==> config.mk <==
export PLATFORM = ihp-sg13g2
export DESIGN_NAME = sid_bus_arb
export DESIGN_NICKNAME = d
export VERILOG_FILES = /design/src/rtl/sid_bus_arb.sv
export SDC_FILE = /design/constraint.sdc
export NUM_CORES = 1
export LEC_CHECK = 0
export BUFFER_PORTS_ARGS = -buffer_cell sg13g2_buf_2
export CORE_AREA = 17 17 130 133
export DETAILED_ROUTE_END_ITERATION = 8
export DIE_AREA = 0 0 147 150
export PLACE_DENSITY = 0.86
export SLEW_MARGIN = 5
export SYNTH_ARGS = -nofsm -noshare
export SYNTH_HDL_FRONTEND = slang
export SYNTH_SLANG_ARGS = --single-unit
==> constraint.sdc <==
create_clock -name clk -period 1.2 [get_ports clk]
set_clock_uncertainty 0.1 [all_clocks]
set_input_delay 0.12 -clock clk [delete_from_list [all_inputs] [get_ports clk]]
set_output_delay 0.12 -clock clk [all_outputs]
set_load 0.03 [all_outputs]
==> src/rtl/sid_bus_arb.sv <==
// -----------------------------------------------------------------------------
// sid_bus_arb
//
// Shares the single SID register port between two requesters. Every SID
// access happens in a slot that opens on the 1 MHz clkEn tick, and there is at
// most one access per slot.
//   Port A : host CPU. Reads and writes, held request, one-cycle acknowledge.
//   Port B : tune player. Writes only, buffered in a FIFO_DEPTH-entry FIFO.
//
// Optional feature (macro SID_ARB_FAIR_EN):
//   defined     - after two consecutive A grants while B has queued work,
//                 the next contended slot goes to B.
//   not defined - strict A priority. B is served only in slots where A is idle.
//
// Ports:
//   clk, iRstN            master clock, async active-low reset
//   clkEn                 slot enable, one clk wide, >= 4 clk apart
//   iAReq/iAWE/iAAddr/iAData, oAAck/oAData    port A request / completion
//   iBValid/iBAddr/iBData, oBReady/oBEmpty    port B FIFO push side
//   oWE/oAddr/oDataW, iDataR                  SID register port
// -----------------------------------------------------------------------------
module sid_bus_arb #(
  parameter int FIFO_DEPTH = 4
) (
  input  logic       clk,
  input  logic       iRstN,
  input  logic       clkEn,
  input  logic       iAReq,
  input  logic       iAWE,
  input  logic [4:0] iAAddr,
  input  logic [7:0] iAData,
  output logic       oAAck,
  output logic [7:0] oAData,
  input  logic       iBValid,
  input  logic [4:0] iBAddr,
  input  logic [7:0] iBData,
  output logic       oBReady,
  output logic       oBEmpty,
  output logic       oWE,
  output logic [4:0] oAddr,
  output logic [7:0] oDataW,
  input  logic [7:0] iDataR
);

  localparam int PW    = $clog2(FIFO_DEPTH);
  localparam int CNT_W = PW + 1;
  localparam logic [CNT_W-1:0] FULL_CNT = CNT_W'(FIFO_DEPTH);

  typedef enum logic [1:0] {
    S_IDLE,
    S_WRITE,
    S_READ,
    S_CAPTURE
  } state_t;

  state_t state;

  // Port B FIFO storage and bookkeeping.
  logic [4:0]       fifo_addr [FIFO_DEPTH];
  logic [7:0]       fifo_data [FIFO_DEPTH];
  logic [PW-1:0]    wr_ptr;
  logic [PW-1:0]    rd_ptr;
  logic [CNT_W-1:0] count;
  logic [CNT_W-1:0] count_nxt;

  logic slot;
  logic push;
  logic grant_a;
  logic grant_b;

  // A slot can only be used from IDLE; the clkEn spacing guarantees we are
  // back in IDLE before the next tick.
  assign slot = clkEn && (state == S_IDLE);

  // oBReady is the registered "not full" flag, so a push can never overflow.
  assign push = iBValid && oBReady;

`ifdef SID_ARB_FAIR_EN
  // Consecutive A grants while B has queued entries.
  logic [1:0] fair_cnt;

  assign grant_b = slot && !oBEmpty && (!iAReq || (fair_cnt == 2'd2));
`else
  assign grant_b = slot && !oBEmpty && !iAReq;
`endif
  assign grant_a = slot && iAReq && !grant_b;

  // NOTE: always_comb assigns every output up front, so no path leaves a
  // variable unassigned and no latch is inferred.
  always_comb begin
    count_nxt = count;
    case ({push, grant_b})
      2'b10:   count_nxt = count + CNT_W'(1);
      2'b01:   count_nxt = count - CNT_W'(1);
      default: count_nxt = count;
    endcase
  end

  // NOTE: the FIFO storage has no reset; the pointers and count define which
  // entries are valid, so clearing them is enough to empty the FIFO.
  always_ff @(posedge clk) begin
    if (push) begin
      fifo_addr[wr_ptr] <= iBAddr;
      fifo_data[wr_ptr] <= iBData;
    end
  end

  // NOTE: sequential state uses non-blocking assignments only, so every
  // right-hand side sees the values from before this clock edge.
  always_ff @(posedge clk or negedge iRstN) begin
    if (!iRstN) begin
      state   <= S_IDLE;
      oAAck   <= 1'b0;
      oAData  <= '0;
      oWE     <= 1'b0;
      oAddr   <= '0;
      oDataW  <= '0;
      oBReady <= 1'b1;
      oBEmpty <= 1'b1;
      wr_ptr  <= '0;
      rd_ptr  <= '0;
      count   <= '0;
    end else begin
      // Strobes are one-cycle pulses unless a state sets them below.
      oWE   <= 1'b0;
      oAAck <= 1'b0;

      if (push) begin
        wr_ptr <= wr_ptr + PW'(1);
      end
      count   <= count_nxt;
      oBReady <= (count_nxt != FULL_CNT);
      oBEmpty <= (count_nxt == '0);

      case (state)
        S_IDLE: begin
          if (grant_b) begin
            // The output registers double as the latched access fields.
            oWE    <= 1'b1;
            oAddr  <= fifo_addr[rd_ptr];
            oDataW <= fifo_data[rd_ptr];
            rd_ptr <= rd_ptr + PW'(1);
            state  <= S_WRITE;
          end else if (grant_a) begin
            oAddr <= iAAddr;
            if (iAWE) begin
              oWE    <= 1'b1;
              oDataW <= iAData;
              oAAck  <= 1'b1;
              state  <= S_WRITE;
            end else begin
              state <= S_READ;
            end
          end
        end
        S_WRITE: begin
          state <= S_IDLE;
        end
        S_READ: begin
          // iDataR is combinational in oAddr, which has been stable all cycle.
          oAData <= iDataR;
          oAAck  <= 1'b1;
          state  <= S_CAPTURE;
        end
        S_CAPTURE: begin
          state <= S_IDLE;
        end
        default: begin
          state <= S_IDLE;
        end
      endcase
    end
  end

`ifdef SID_ARB_FAIR_EN
  always_ff @(posedge clk or negedge iRstN) begin
    if (!iRstN) begin
      fair_cnt <= '0;
    end else if (grant_b || oBEmpty) begin
      fair_cnt <= '0;
    end else if (grant_a && (fair_cnt != 2'd2)) begin
      fair_cnt <= fair_cnt + 2'd1;
    end
  end
`endif

endmodule

---- Word level (Yosys, flattened, before mapping) ----
Memory sizes are Yosys's and may differ from the RTL's.
Index checks and enable logic that the tools add are counted.
cells by class
  add/subtract/negate cells ............... 4
  equal/unequal tests ..................... 7
  reductions and logical operators ........ 17
  multiplexer cells ....................... 18
operators with widths
  kind                   count
  $mux W8                3
  $mux W5                2
  $mux W1                7
  $eq A2 B2 Y1 const B   3
  $logic_and A1 B1 Y1    6
  $mux W2                3
  $ne A3 B3 Y1 const B   2
  $pmux W2 S3            1
  $pmux W3 S2            1
  $add A2 B1 Y2 const B  2
  $eq A2 B1 Y1 const B   2
  $reduce_and A2 Y1      2
  $reduce_bool A2 Y1     2
  $add A3 B1 Y3 const B  1
  $logic_not A1 Y1       3
  $logic_not A3 Y1       1
  $reduce_and A3 Y1      1
  $sub A3 B1 Y3 const B  1
  $logic_not A2 Y1       1
  $pmux W1 S2            1
  $reduce_or A2 Y1       1
word-level totals
  bits in registers ....................... 34
  memory bits (writable) .................. 52
  input port bits ......................... 40
  output and inout bits ................... 25
  memories kept ........................... 2
memory list
  memory     depth  width  rd ports  clocked after memory_dff  wr ports  RTL line  text
  fifo_data  4      8      1         0                         1         60        logic [7:0] fifo_data [FIFO_DEPTH];
  fifo_addr  4      5      1         0                         1         59        logic [4:0] fifo_addr [FIFO_DEPTH];

---- Longest topological paths before layout ----
Gate-level depths: netlist (run 1).
  word-level depth ........................ 9
  mapped depth ............................ 6
  gate-level depth less buffers ........... 5

---- Least setup slack after synthesis (run 1) ----
OpenSTA, ideal clock, no wires.
  path kind ............................... flip-flop to flip-flop
  start ................................... register oBReady
  end ..................................... memory fifo_addr[0][0]
  data required time ...................... 0.978 ns
  library setup time ...................... 0.122 ns
  period minus slack after synthesis ...... 1.110 ns
  arrival ................................. 0.889 ns
  slack ................................... 0.090 ns
  cell stages (with the launch flop) ...... 6
  cell sequence ........................... dfrbpq_1 inv_1 nand2_1 nor3_2 buf_8 mux2_1
on the way
  word-level cells in the longest chain between the ends .. 3
RTL lines
  element                        RTL line  text
  start: declaration             37        output logic oBReady,
  start signal: assignment       132       oBReady <= (count_nxt != FULL_CNT);
  $logic_and A1 B1 Y1            76        assign push = iBValid && oBReady;
  $mux W1                        102       if (push) begin
  $mux W1 (implied by the code)  103       fifo_addr[wr_ptr] <= iBAddr;
  end: declaration               59
No other way between the ends.

---- Worst setup path after layout (run 1) ----
  start ................................... input port iBValid
  end ..................................... register oBReady
on the way
  word-level cells in the longest chain between the ends .. 4
  elaborated cells on any way between the ends .. 5
  classes of those cells .................. eq/ne: 3; mux: 1; reduce/logical: 1
RTL lines
  element                                       RTL line  text
  start: declaration                            34        input logic iBValid,
  $logic_and A1 B1 Y1 (*)                       76
  $eq A2 B1 Y1 or $eq A2 B2 Y1 (tied branches)  92        case ({push, grant_b})
  $pmux W3 S2 (*)                               92
  $ne A3 B3 Y1 (*)                              132
Mark *: on every way between the ends. The rest lies on a longest branch, timed or not.
A chain may end at the register's enable or synchronous reset.

==> results of run 1 <==
## layer usage
metal,GRT usage,share of wire,vias to the layer above
Metal4,0.003428,0.044,2
Metal2,0.2339,0.55,1274
Metal3,0.1217,0.41,101
Metal1,-,-,1428
Metal5,0,0.00090,-
## metrics by stage
step / worst slack [ps] / total power [mW]
after global placement: 95.83 / 9.551
after global routing: -13.03 / 12.16
after detailed placement: 68.96 / 9.693
after CTS: 29.31 / 11.55
final: 7.552 / 11.64
after floorplan: 89.77 / 8.773
## how the worst min path moves through the flow
stage               from         to  slack (ps)  cells past startpoint
3_3_place_gp   oDataW[4]  oDataW[4]         190                      2
3_5_place_dp   oDataW[1]  oDataW[1]         190                      2
2_1_floorplan      iRstN   count[0]         120                      0
5_1_grt             iAWE   state[0]          60                      4
6_report            iAWE   state[0]          80                      4
4_1_cts             iAWE   state[0]          40                      4
## cells by family after synthesis
logic type | share of synthesized area
xor gates and xnor gates | 0.01660
AOI/OAI and AO/OA | 0.04506
DFF | 0.6024
muxes | 0.2265
other | 0.001038
buffers and inverters | 0.04747
and+or+nand+nor | 0.06096
## flip-flops by register name, summed over array words and instances, names as in the netlist
name and count:
state 2, oDataW 8, rd_ptr 2, count 3, fifo_data 32, fifo_addr 20, oWE 1, oAData 8
oBEmpty 1, wr_ptr 2, oAAck 1, oAddr 5, oBReady 1
## worst max-delay path, stage by stage
cell and delay (ps):
dlygate4sd3_1 350, buf_2 80, nor2b_2 150, buf_1 180, xnor2_1 160, or4_1 220
nand3_1 50
## repair_timing
item                       in CTS  in global routing
hold buffers                   40                  0
hold endpoints to repair       78                  0
setup endpoints to repair       0                 16
gates resized for setup         0                 10
setup buffers                   0                  4
## power by group through the flow
stage | logic [mW] | registers, mW | clock network [mW]
final | 3.46 | 6.42 | 1.76
after detailed placement | 3.29 | 6.41 | 0
after global placement | 3.20 | 6.35 | 0
after CTS | 3.39 | 6.38 | 1.78
after global routing | 3.73 | 6.53 | 1.90
after floorplan | 2.24 | 6.54 | 0
## final cells by class
class	instances	area [um^2]
Inverter	21	114.3
Sequential cell	86	4215
Clock buffer	17	391.9
Clock inverter	10	54.43
Multi-Input combinational cell	157	2460
Timing Repair Buffer	138	1544
Tie cell	52	377.4
Fill cell	496	3580
## synth_stat cells (2+ instances only)
cell,instances,share of area
nand2_1,15,0.016
nor2b_2,3,0.0054
o21ai_1,2,0.0026
mux4_1,13,0.071
and3_1,2,0.0036
xnor2_1,6,0.012
nor2_1,2,0.0021
nand3_1,5,0.0065
dfrbpq_1,86,0.60
buf_8,5,0.017
nor3_1,3,0.0039
xor2_1,2,0.0042
inv_1,21,0.016
buf_1,3,0.0031
buf_2,7,0.0091
nor3_2,2,0.0047
a22oi_1,14,0.022
nor2_2,3,0.0047
a21oi_1,16,0.021
mux2_1,60,0.16
==> key figures, run 1 <==
Floorplan
  – Width of the die: around 150 um
  – Rows: 30
  – Area of the core: 12,740 um^2
  – Initial Utilization: 0.5491
  – Die Y: ~150 um
  – Tap cells: 0
  – Die ar.: 22,050 um^2
  – Io pins: 65

Finish
  – Nets: around 510
  – Most frequent cells in the layout: 85 x dfrbpq_1, 74 x buf_2, 60 x mux2_1
  – Final instance area: 9157 um^2
  – Non-filler cells, final: 481
  – # diodes: 0
  – Area Growth Syn to Fin: 30.92%
  – Commonest non-fill, non-tap cell in the layout: dfrbpq_1
  – Fin util: 0.7189
  – Fraction of layout cells with a size suffix above 1: 0.2225

Pwr
  – Clock power share: 0.151
  – Internal: just under 9 mW
  – Max rail drop VDD: roughly 11 mV
  – Seq pwr share: 0.551
  – Leakage: between 300 and 400 nW
  – Psw: between 2 and 3 mW
  – Switching Share: 0.2456
  – Pwr Density: 1272 nW/um^2
  – Logic pwr share: 0.298

Min path
  – Hold Crit Class: in -> reg

Detailed routing
  – Total number of vias: between 2,000 and 3,000
  – DR iter-0 viols: between 200 and 250
  – DR WL Metal3: approximately 5400 um
  – DRC: 0
  – WL Metal4: roughly 580 um
  – Avg WL per Cell: 27.74 um
  – ANT nets after route: 0
  – DR vias/cell: around 5.8
  – Metal2 Wirelength: between 7000 and 8000 um
  – DRT Pass-1 Iters: 4
  – DRT Wirelength: about 13,000 um

Timing
  – Setup-failing EPs final: 0
  – Final number of hold-violating endpoints: 0
  – Part of the cycle the worst path needs: 0.9937
  – Slew @ Worst Pin: between 200 and 300 ps
  – Setup TNS: 0 ps
  – Peak Freq: 838.6 MHz
  – Slew HR: 0.8960
  – Min Tclk post-route: between 1000 and 1500 ps
  – Pins over their fanout limit: 1
  – Slew Viols, Final: 0
  – Hold WS: approximately 83 ps

Setup path
  – WP data arrival: around 1300 ps
  – Worst Setup SP: iBValid
  – CP Capture Type: flop
  – Worst Setup EP: oBReady
  – R2R depth: 5
  – Reg2reg end: oBReady
  – Worst Setup Start Kind: primary input
  – Crit path max fanout: 5
  – Worst R2R Setup Slack: 30 ps
  – Crit path kind: in -> reg
  – Worst r2r src: oBEmpty
  – Required @ worst endpoint: approximately 1300 ps

Clock tree
  – Skew-Pair Late Insertion Delay: around 330 ps
  – H-tree depth: 4
  – Clock transition at path regs: 40 ps
  – Clock Path Buffers: 2
  – TritonCTS clock tree: done
  – Clk sinks: between 80 and 90
  – CTS root buffer: buf_4
  – Total CTS buffers: 17

Synth
  – #FFs+latches synth: 86
  – Synth warnings: 1
  – Dominant synthesized flop cell: dfrbpq_1
  – Post-synthesis cell count: roughly 280
  – Mapped Area: around 7000 um^2
  – Synth unique cells: 31
  – Seq/Total Area, Yosys: 0.6024
  – Mean post-synth cell area: 24.89 um^2

GRT
  – Antenna violations before repair: 0
  – Largest net degree at the start of global routing: 17
  – All-Layer GR Usage: 0.08590
  – Total congestion overflow: 0
  – Vias in the first global route: 2,925
  – First-pass GRT wire length: around 20,000 um

Job
  – MaxCap Viol Count: 0

Status
  – Status: finished, violations left
  – Violated checks: fanout limit

Place
  – GP Congestion: roughly 0.46
  – # placed instances: 411
  – HPWL Detailed: ~8800 um
  – DP Area: approximately 8000 um^2
  – IO buf count: 64
No activity file was read; power rests on OpenSTA's default activity.
==> run 2: changes to the inputs <==
ABC_AREA = 1   (was unset)
==> key figures, run 2 <==
Finish
  – Commonest non-fill, non-tap cell in the layout: nand2_1
  – Largest register FFs: 32
  – # fillers: 490
  – Most frequent cells in the layout: 97 x nand2_1, 85 x dfrbpq_1, 76 x buf_2
  – Fraction of layout cells with a size suffix above 1: 0.2019
  – Fin util: 0.7420
  – Biggest regs: fifo_data: 32 flops, fifo_addr: 20 flops
  – Area Growth Syn to Fin: 35.44%
  – Nets: 661
  – Reg with most FFs: fifo_data
  – # diodes: 0

Timing
  – Unrepaired setup endpoints after global routing: true
  – Slew @ Worst Pin: roughly 240 ps
  – Peak Freq: 794.0 MHz
  – Slew HR: 0.9056
  – Setup TNS: -387.3 ps
  – Final number of hold-violating endpoints: 0
  – Final WS setup: -59.45 ps
  – Min Tclk post-route: around 1300 ps
  – Pins over their fanout limit: 1
  – Slew Viols, Final: 0
  – Part of the cycle the worst path needs: 1.050
  – Setup-failing EPs final: 10

Status
  – Status: finished, violations left
  – Violated checks: fanout limit, setup timing

GRT
  – Largest net degree at the start of global routing: 17
  – Vias in the first global route: between 3,000 and 4,000
  – Antenna violations before repair: 0
  – Global-route layer with the greatest usage: Metal2
  – First-pass GRT wire length: about 22,000 um
  – Metal2 GRT Util: 0.2494
  – GRT Metal3 Usage: 0.1284
  – All-Layer GR Usage: 0.09059
  – Metal4 GRT Util: 0.0008569
  – Total congestion overflow: 0

Detailed routing
  – DRT Wirelength: about 15,000 um
  – ANT nets after route: 0
  – Avg WL per Cell: around 24 um
  – DRT Pass-1 Iters: 4
  – Total number of vias: around 3,600
  – DRC: 0
  – DR vias/cell: roughly 5.8
  – DR iter-0 viols: 300

Floorplan
  – Rows: 30
  – Die Y: 150 um
  – Io pins: 65
  – Initial Utilization: 0.5479
  – Width of the die: about 150 um
  – Tap cells: 0
  – Die ar.: about 22,000 um^2
  – Area of the core: 12,740 um^2

Synth
  – Synth warnings: 1
  – #FFs+latches synth: 86
  – Cell accounting for the most synthesized area: dfrbpq_1
  – Mapped Area: 6978 um^2
  – Mean post-synth cell area: 16.90 um^2
  – Top post-synthesis cells by area: dfrbpq_1 60%, nand2_1 11%, o21ai_1 7.0%
  – Top cells by count, synth: 103 x nand2_1, 86 x dfrbpq_1, 54 x o21ai_1
  – Synth unique cells: 20
  – Seq/Total Area, Yosys: 0.6038
  – Post-synthesis cell count: 413
  – Dominant synthesized flop cell: dfrbpq_1
  – Synth top area share: 0.6038
  – Count leader, synth: nand2_1

Job
  – MaxCap Viol Count: 0

Setup path
  – Critical path's slowest cell: dlygate4sd3_1
  – Worst r2r src: state[0]
  – CP Cell Sequence: dlygate4sd3_1 -> buf_2 -> inv_1 -> nand4_1 -> buf_4 -> buf_8 -> nand2_2 -> nand2_2 -> buf_8 -> buf_1 -> a22oi_1
  – Worst R2R Setup Slack: -50 ps
  – Crit path kind: in -> reg
  – Crit path max fanout: 8
  – CP Capture Type: flop
  – Worst stage delay on the critical path: around 370 ps
  – Worst Setup SP: iAReq
  – Required @ worst endpoint: 1310 ps
  – Worst Setup Start Kind: primary input
  – WP data arrival: ~1400 ps

Clock tree
  – TritonCTS clock tree: done
  – Skew-Pair Late Insertion Delay: 340 ps
  – Total CTS buffers: 17
  – CTS root buffer: buf_4
  – Clock transition at path regs: ~40 ps
  – Clock Path Buffers: 2
  – H-tree depth: 4
  – Clk sinks: 86

Pwr
  – Overall power: around 11 mW
  – Max rail drop VDD: between 20 and 25 mV
  – Pwr Density: 1205 nW/um^2
  – Leakage: 290.0 nW

Place
  – Setup slack at placement: -58.92 ps
  – IO buf count: 64
  – GP Congestion: roughly 0.47
  – HPWL Detailed: between 10,000 and 15,000 um

Min path
  – Hold path startpoint: iBValid
  – Hold Crit Class: in -> reg
-- run 2: power by group --
group | total, mW | internal [mW] | switching, mW
logic | 3.45 | 1.39 | 2.06
clock network | 1.78 | 1.03 | 0.749
registers | 6.16 | 5.69 | 0.471
total | 11.4 | 8.11 | 3.28
-- run 2: final cells by class --
cell class	count	area [um^2]	area share
Clock buffer	17	391.9	0.04147
Clock inverter	10	54.43	0.005759
Inverter	42	234.1	0.02476
Multi-Input combinational cell	260	2390	0.2528
Sequential cell	86	4215	0.4460
Tie cell	52	377.4	0.03993
Timing Repair Buffer	162	1789	0.1893
-- run 2: final timing paths --
path / to / depth (start not counted)
min: wr_ptr[1] / 5
min in group asynchronous: oDataW[1] / 2
max in group asynchronous: state[1] / 2
max: oDataW[5] / 11
max reg2reg: oBReady / 9
min reg2reg: fifo_data[2][3] / 2
-- run 2: kinds of logic (layout without fill, tap and decap cells) --
| kind of cell | Yosys count | count (layout) | share of synthesized area |
|---|---|---|---|
| AND/OR/NAND/NOR | 128 | 128 | 0.1420 |
| AO/OA/AOI/OAI | 120 | 120 | 0.1626 |
| flip-flops | 86 | 86 | 0.6038 |
| buffers and inverters | 66 | 231 | 0.06137 |
| multiplexers | 8 | 8 | 0.02080 |
| XOR/XNOR | 4 | 4 | 0.008322 |
| other | 1 | 52 | 0.001040 |
-- run 2: timing repair --
action | 4_1_cts | 5_1_grt
endpoints found under the hold margin | 76 | 0
setup buffers | 4 | 12
hold buffers | 38 | 0
pin swaps | 2 | 15
gates resized for setup | 0 | 30
setup endpoints to repair | 3 | 60
-- run 2: stage by stage --
| step | hold slack [ps] | instance area [um^2] | std cells |
|---|---|---|---|
| floorplan | 101.9 | 7348 | 464 |
| global placement | 178.0 | 8109 | 550 |
| detailed placement | 182.0 | 8109 | 550 |
| CTS | 5.151 | 9212 | 619 |
| global route | 36.77 | 9451 | 629 |
| finish | 16.10 | 9451 | 629 |
-- run 2: layer usage --
metal | wire [um] | up-vias
Metal3 | 6060 | 158
Metal5 | 0 | -
Metal4 | 1050 | 0
Metal2 | 7829 | 1644
Metal1 | - | 1819
-- run 2: critical path, delay by kind of cell --
family | cells | cell delay, ps
AOI/OAI and AO/OA | 1 | 60
buffers and inverters | 7 | 900
and+or+nand+nor | 3 | 290
==> run 3: changes to the inputs <==
BUFFER_PORTS_ARGS = unset   (was -buffer_cell sg13g2_buf_2)
CORE_AREA = 17 17 125 128   (was 17 17 130 133)
DIE_AREA = 0 0 142 145   (was 0 0 147 150)
DONT_BUFFER_PORTS = 1   (was unset)
==> key figures, run 3 (synthesized netlist as in run 2, its figures left out) <==
GRT
  – Largest net degree at the start of global routing: 35
  – First-pass GRT wire length: 22,990 um
  – Antenna violations before repair: 0
  – Total congestion overflow: 0
  – Vias in the first global route: around 3,400
  – All-Layer GR Usage: 0.09912

Finish
  – # diodes: 0
  – Largest register FFs: 32
  – Commonest non-fill, non-tap cell in the layout: nand2_1
  – Nets: ~600
  – Most frequent cells in the layout: 99 x nand2_1, 84 x dfrbpq_1, 54 x o21ai_1
  – # fillers: about 430
  – Fraction of layout cells with a size suffix above 1: 0.09424
  – Final instance area: around 8900 um^2
  – Area Growth Syn to Fin: 26.89%
  – Biggest regs: fifo_data: 32 flops, fifo_addr: 20 flops
  – Reg with most FFs: fifo_data

Detailed routing
  – DR vias/cell: roughly 6.2
  – Metal2 Wirelength: around 7700 um
  – Avg WL per Cell: 27.08 um
  – DRC: 0
  – DRT Pass-1 Iters: 5
  – ANT nets after route: 0
  – DR WL Metal3: about 6500 um
  – DR iter-0 viols: around 310
  – Total number of vias: approximately 3,500
  – WL Metal4: 1308 um
  – DRT Wirelength: 15,520 um

Clock tree
  – Clock Path Buffers: 2
  – H-tree depth: 4
  – Total CTS buffers: 17
  – Clk sinks: 86
  – Clock transition at path regs: 40 ps
  – CTS root buffer: buf_4
  – TritonCTS clock tree: done
  – Skew-Pair Late Insertion Delay: between 300 and 400 ps

Setup path
  – Required @ worst endpoint: approximately 1300 ps
  – CP Capture Type: flop
  – Worst R2R Setup Slack: -70 ps
  – Crit path kind: reg -> reg
  – Worst Setup Start Kind: flop
  – Crit path max fanout: 6
  – WP data arrival: about 1400 ps

Timing
  – Final number of hold-violating endpoints: 0
  – Slew @ Worst Pin: between 200 and 250 ps
  – Part of the cycle the worst path needs: 1.062
  – Slew HR: 0.9037
  – Final WS setup: -74.46 ps
  – Peak Freq: 784.6 MHz
  – Pins over their fanout limit: 1
  – Slew Viols, Final: 0
  – Unrepaired setup endpoints after global routing: true
  – Setup-failing EPs final: 5
  – Min Tclk post-route: around 1300 ps

Floorplan
  – Area of the core: about 11,000 um^2
  – Initial Utilization: 0.6132
  – Die Y: between 100 and 150 um
  – Die ar.: between 20,000 and 25,000 um^2
  – Io pins: 65
  – Tap cells: 0
  – Rows: 28
  – Width of the die: between 100 and 150 um

Job
  – MaxCap Viol Count: 0

Pwr
  – Max rail drop VDD: 12.12 mV
  – Pwr Density: 1259 nW/um^2
  – Overall power: 11.15 mW
  – Leakage: approximately 230 nW

Status
  – Status: finished, violations left
  – Violated checks: fanout limit, setup timing

Min path
  – Hold Crit Class: in -> reg

Place
  – HPWL Detailed: ~9900 um
  – GP Congestion: around 0.47
  – IO buf count: 0
  – DP Area: around 7500 um^2
## run 3: changes by cell type in the layout (fill, tap and decap cells not counted)
cell / before / now
dfrbpq_1: 85 / 84
nand2_2: 9 / 7
buf_2: 76 / 15
a21oi_2: 7 / 2
buf_1: 36 / 44
buf_4: 8 / 6
nand2_1: 97 / 99
a21oi_1: 33 / 38
dlygate4sd3_1: 37 / 39
inv_1: 49 / 50
dfrbpq_2: 1 / 2
buf_8: 21 / 18
inv_2: 3 / 2
## run 3: per-stage QoR
stage	TNS, ps	utilization	worst slack [ps]	hold slack, ps	std cells
after detailed placement	-135.1	0.6583	-41.71	124.7	482
after floorplan	0	-	51.46	101.9	464
final	-135.9	0.7781	-74.46	72.88	573
after global routing	-1076	0.7781	-188.4	76.79	573
after global placement	0	0.6583	1.313	116.6	482
after CTS	-1.028	0.7636	-1.028	7.258	560
## run 3: critical path: stages (launching register included)
cell	delay (ps)
dfrbpq_2	190
nor2_2	80
nand3_1	110
nor2b_2	140
nand2_2	110
nand2_2	50
nand3_1	100
nand3_1	90
nand3_1	110
nor2b_1	80
## run 3: what timing repair did
item | in CTS | in global routing
endpoints found under the hold margin | 112 | 0
setup buffers | 10 | 12
setup endpoints to repair | 12 | 55
pin swaps | 2 | 11
resized for setup | 0 | 17
hold buffers | 41 | 0
## run 3: worst paths after layout
| check | depth (start not counted) | end | start |
|---|---|---|---|
| max in group asynchronous | 3 | oAData[6] | iRstN |
| worst max-delay path | 9 | oBReady | state[0] |
| worst min register to register | 2 | fifo_data[1][3] | fifo_data[1][3] |
| worst max register to register | 9 | oBReady | state[0] |
| worst min-delay path | 5 | state[0] | clkEn |
| min in group asynchronous | 2 | oBReady | iRstN |
## run 3: area by class of cell
class | instances | area, um^2 | share of cell area
flip-flops and latches | 86 | 4217 | 0.4762
multi-input cells | 260 | 2355 | 0.2660
repair buffers | 106 | 1227 | 0.1385
clock buffers | 17 | 391.9 | 0.04426
tie cells | 52 | 377.4 | 0.04262
inverters | 42 | 232.2 | 0.02623
clock inverters | 10 | 54.43 | 0.006148
## run 3: layer usage
metal   part of all wire  track usage  vias to the layer above
Metal1                 -            -                     1702
Metal2              0.49       0.2559                     1627
Metal3              0.42       0.1454                      200
Metal4             0.084     0.006529                        2
Metal5           0.00058            0                        -
## run 3: where the power goes
part	internal [mW]	total, mW	switching [mW]
sequential	5.70	6.61	0.908
combinational	1.12	2.75	1.64
clock	1.03	1.79	0.759
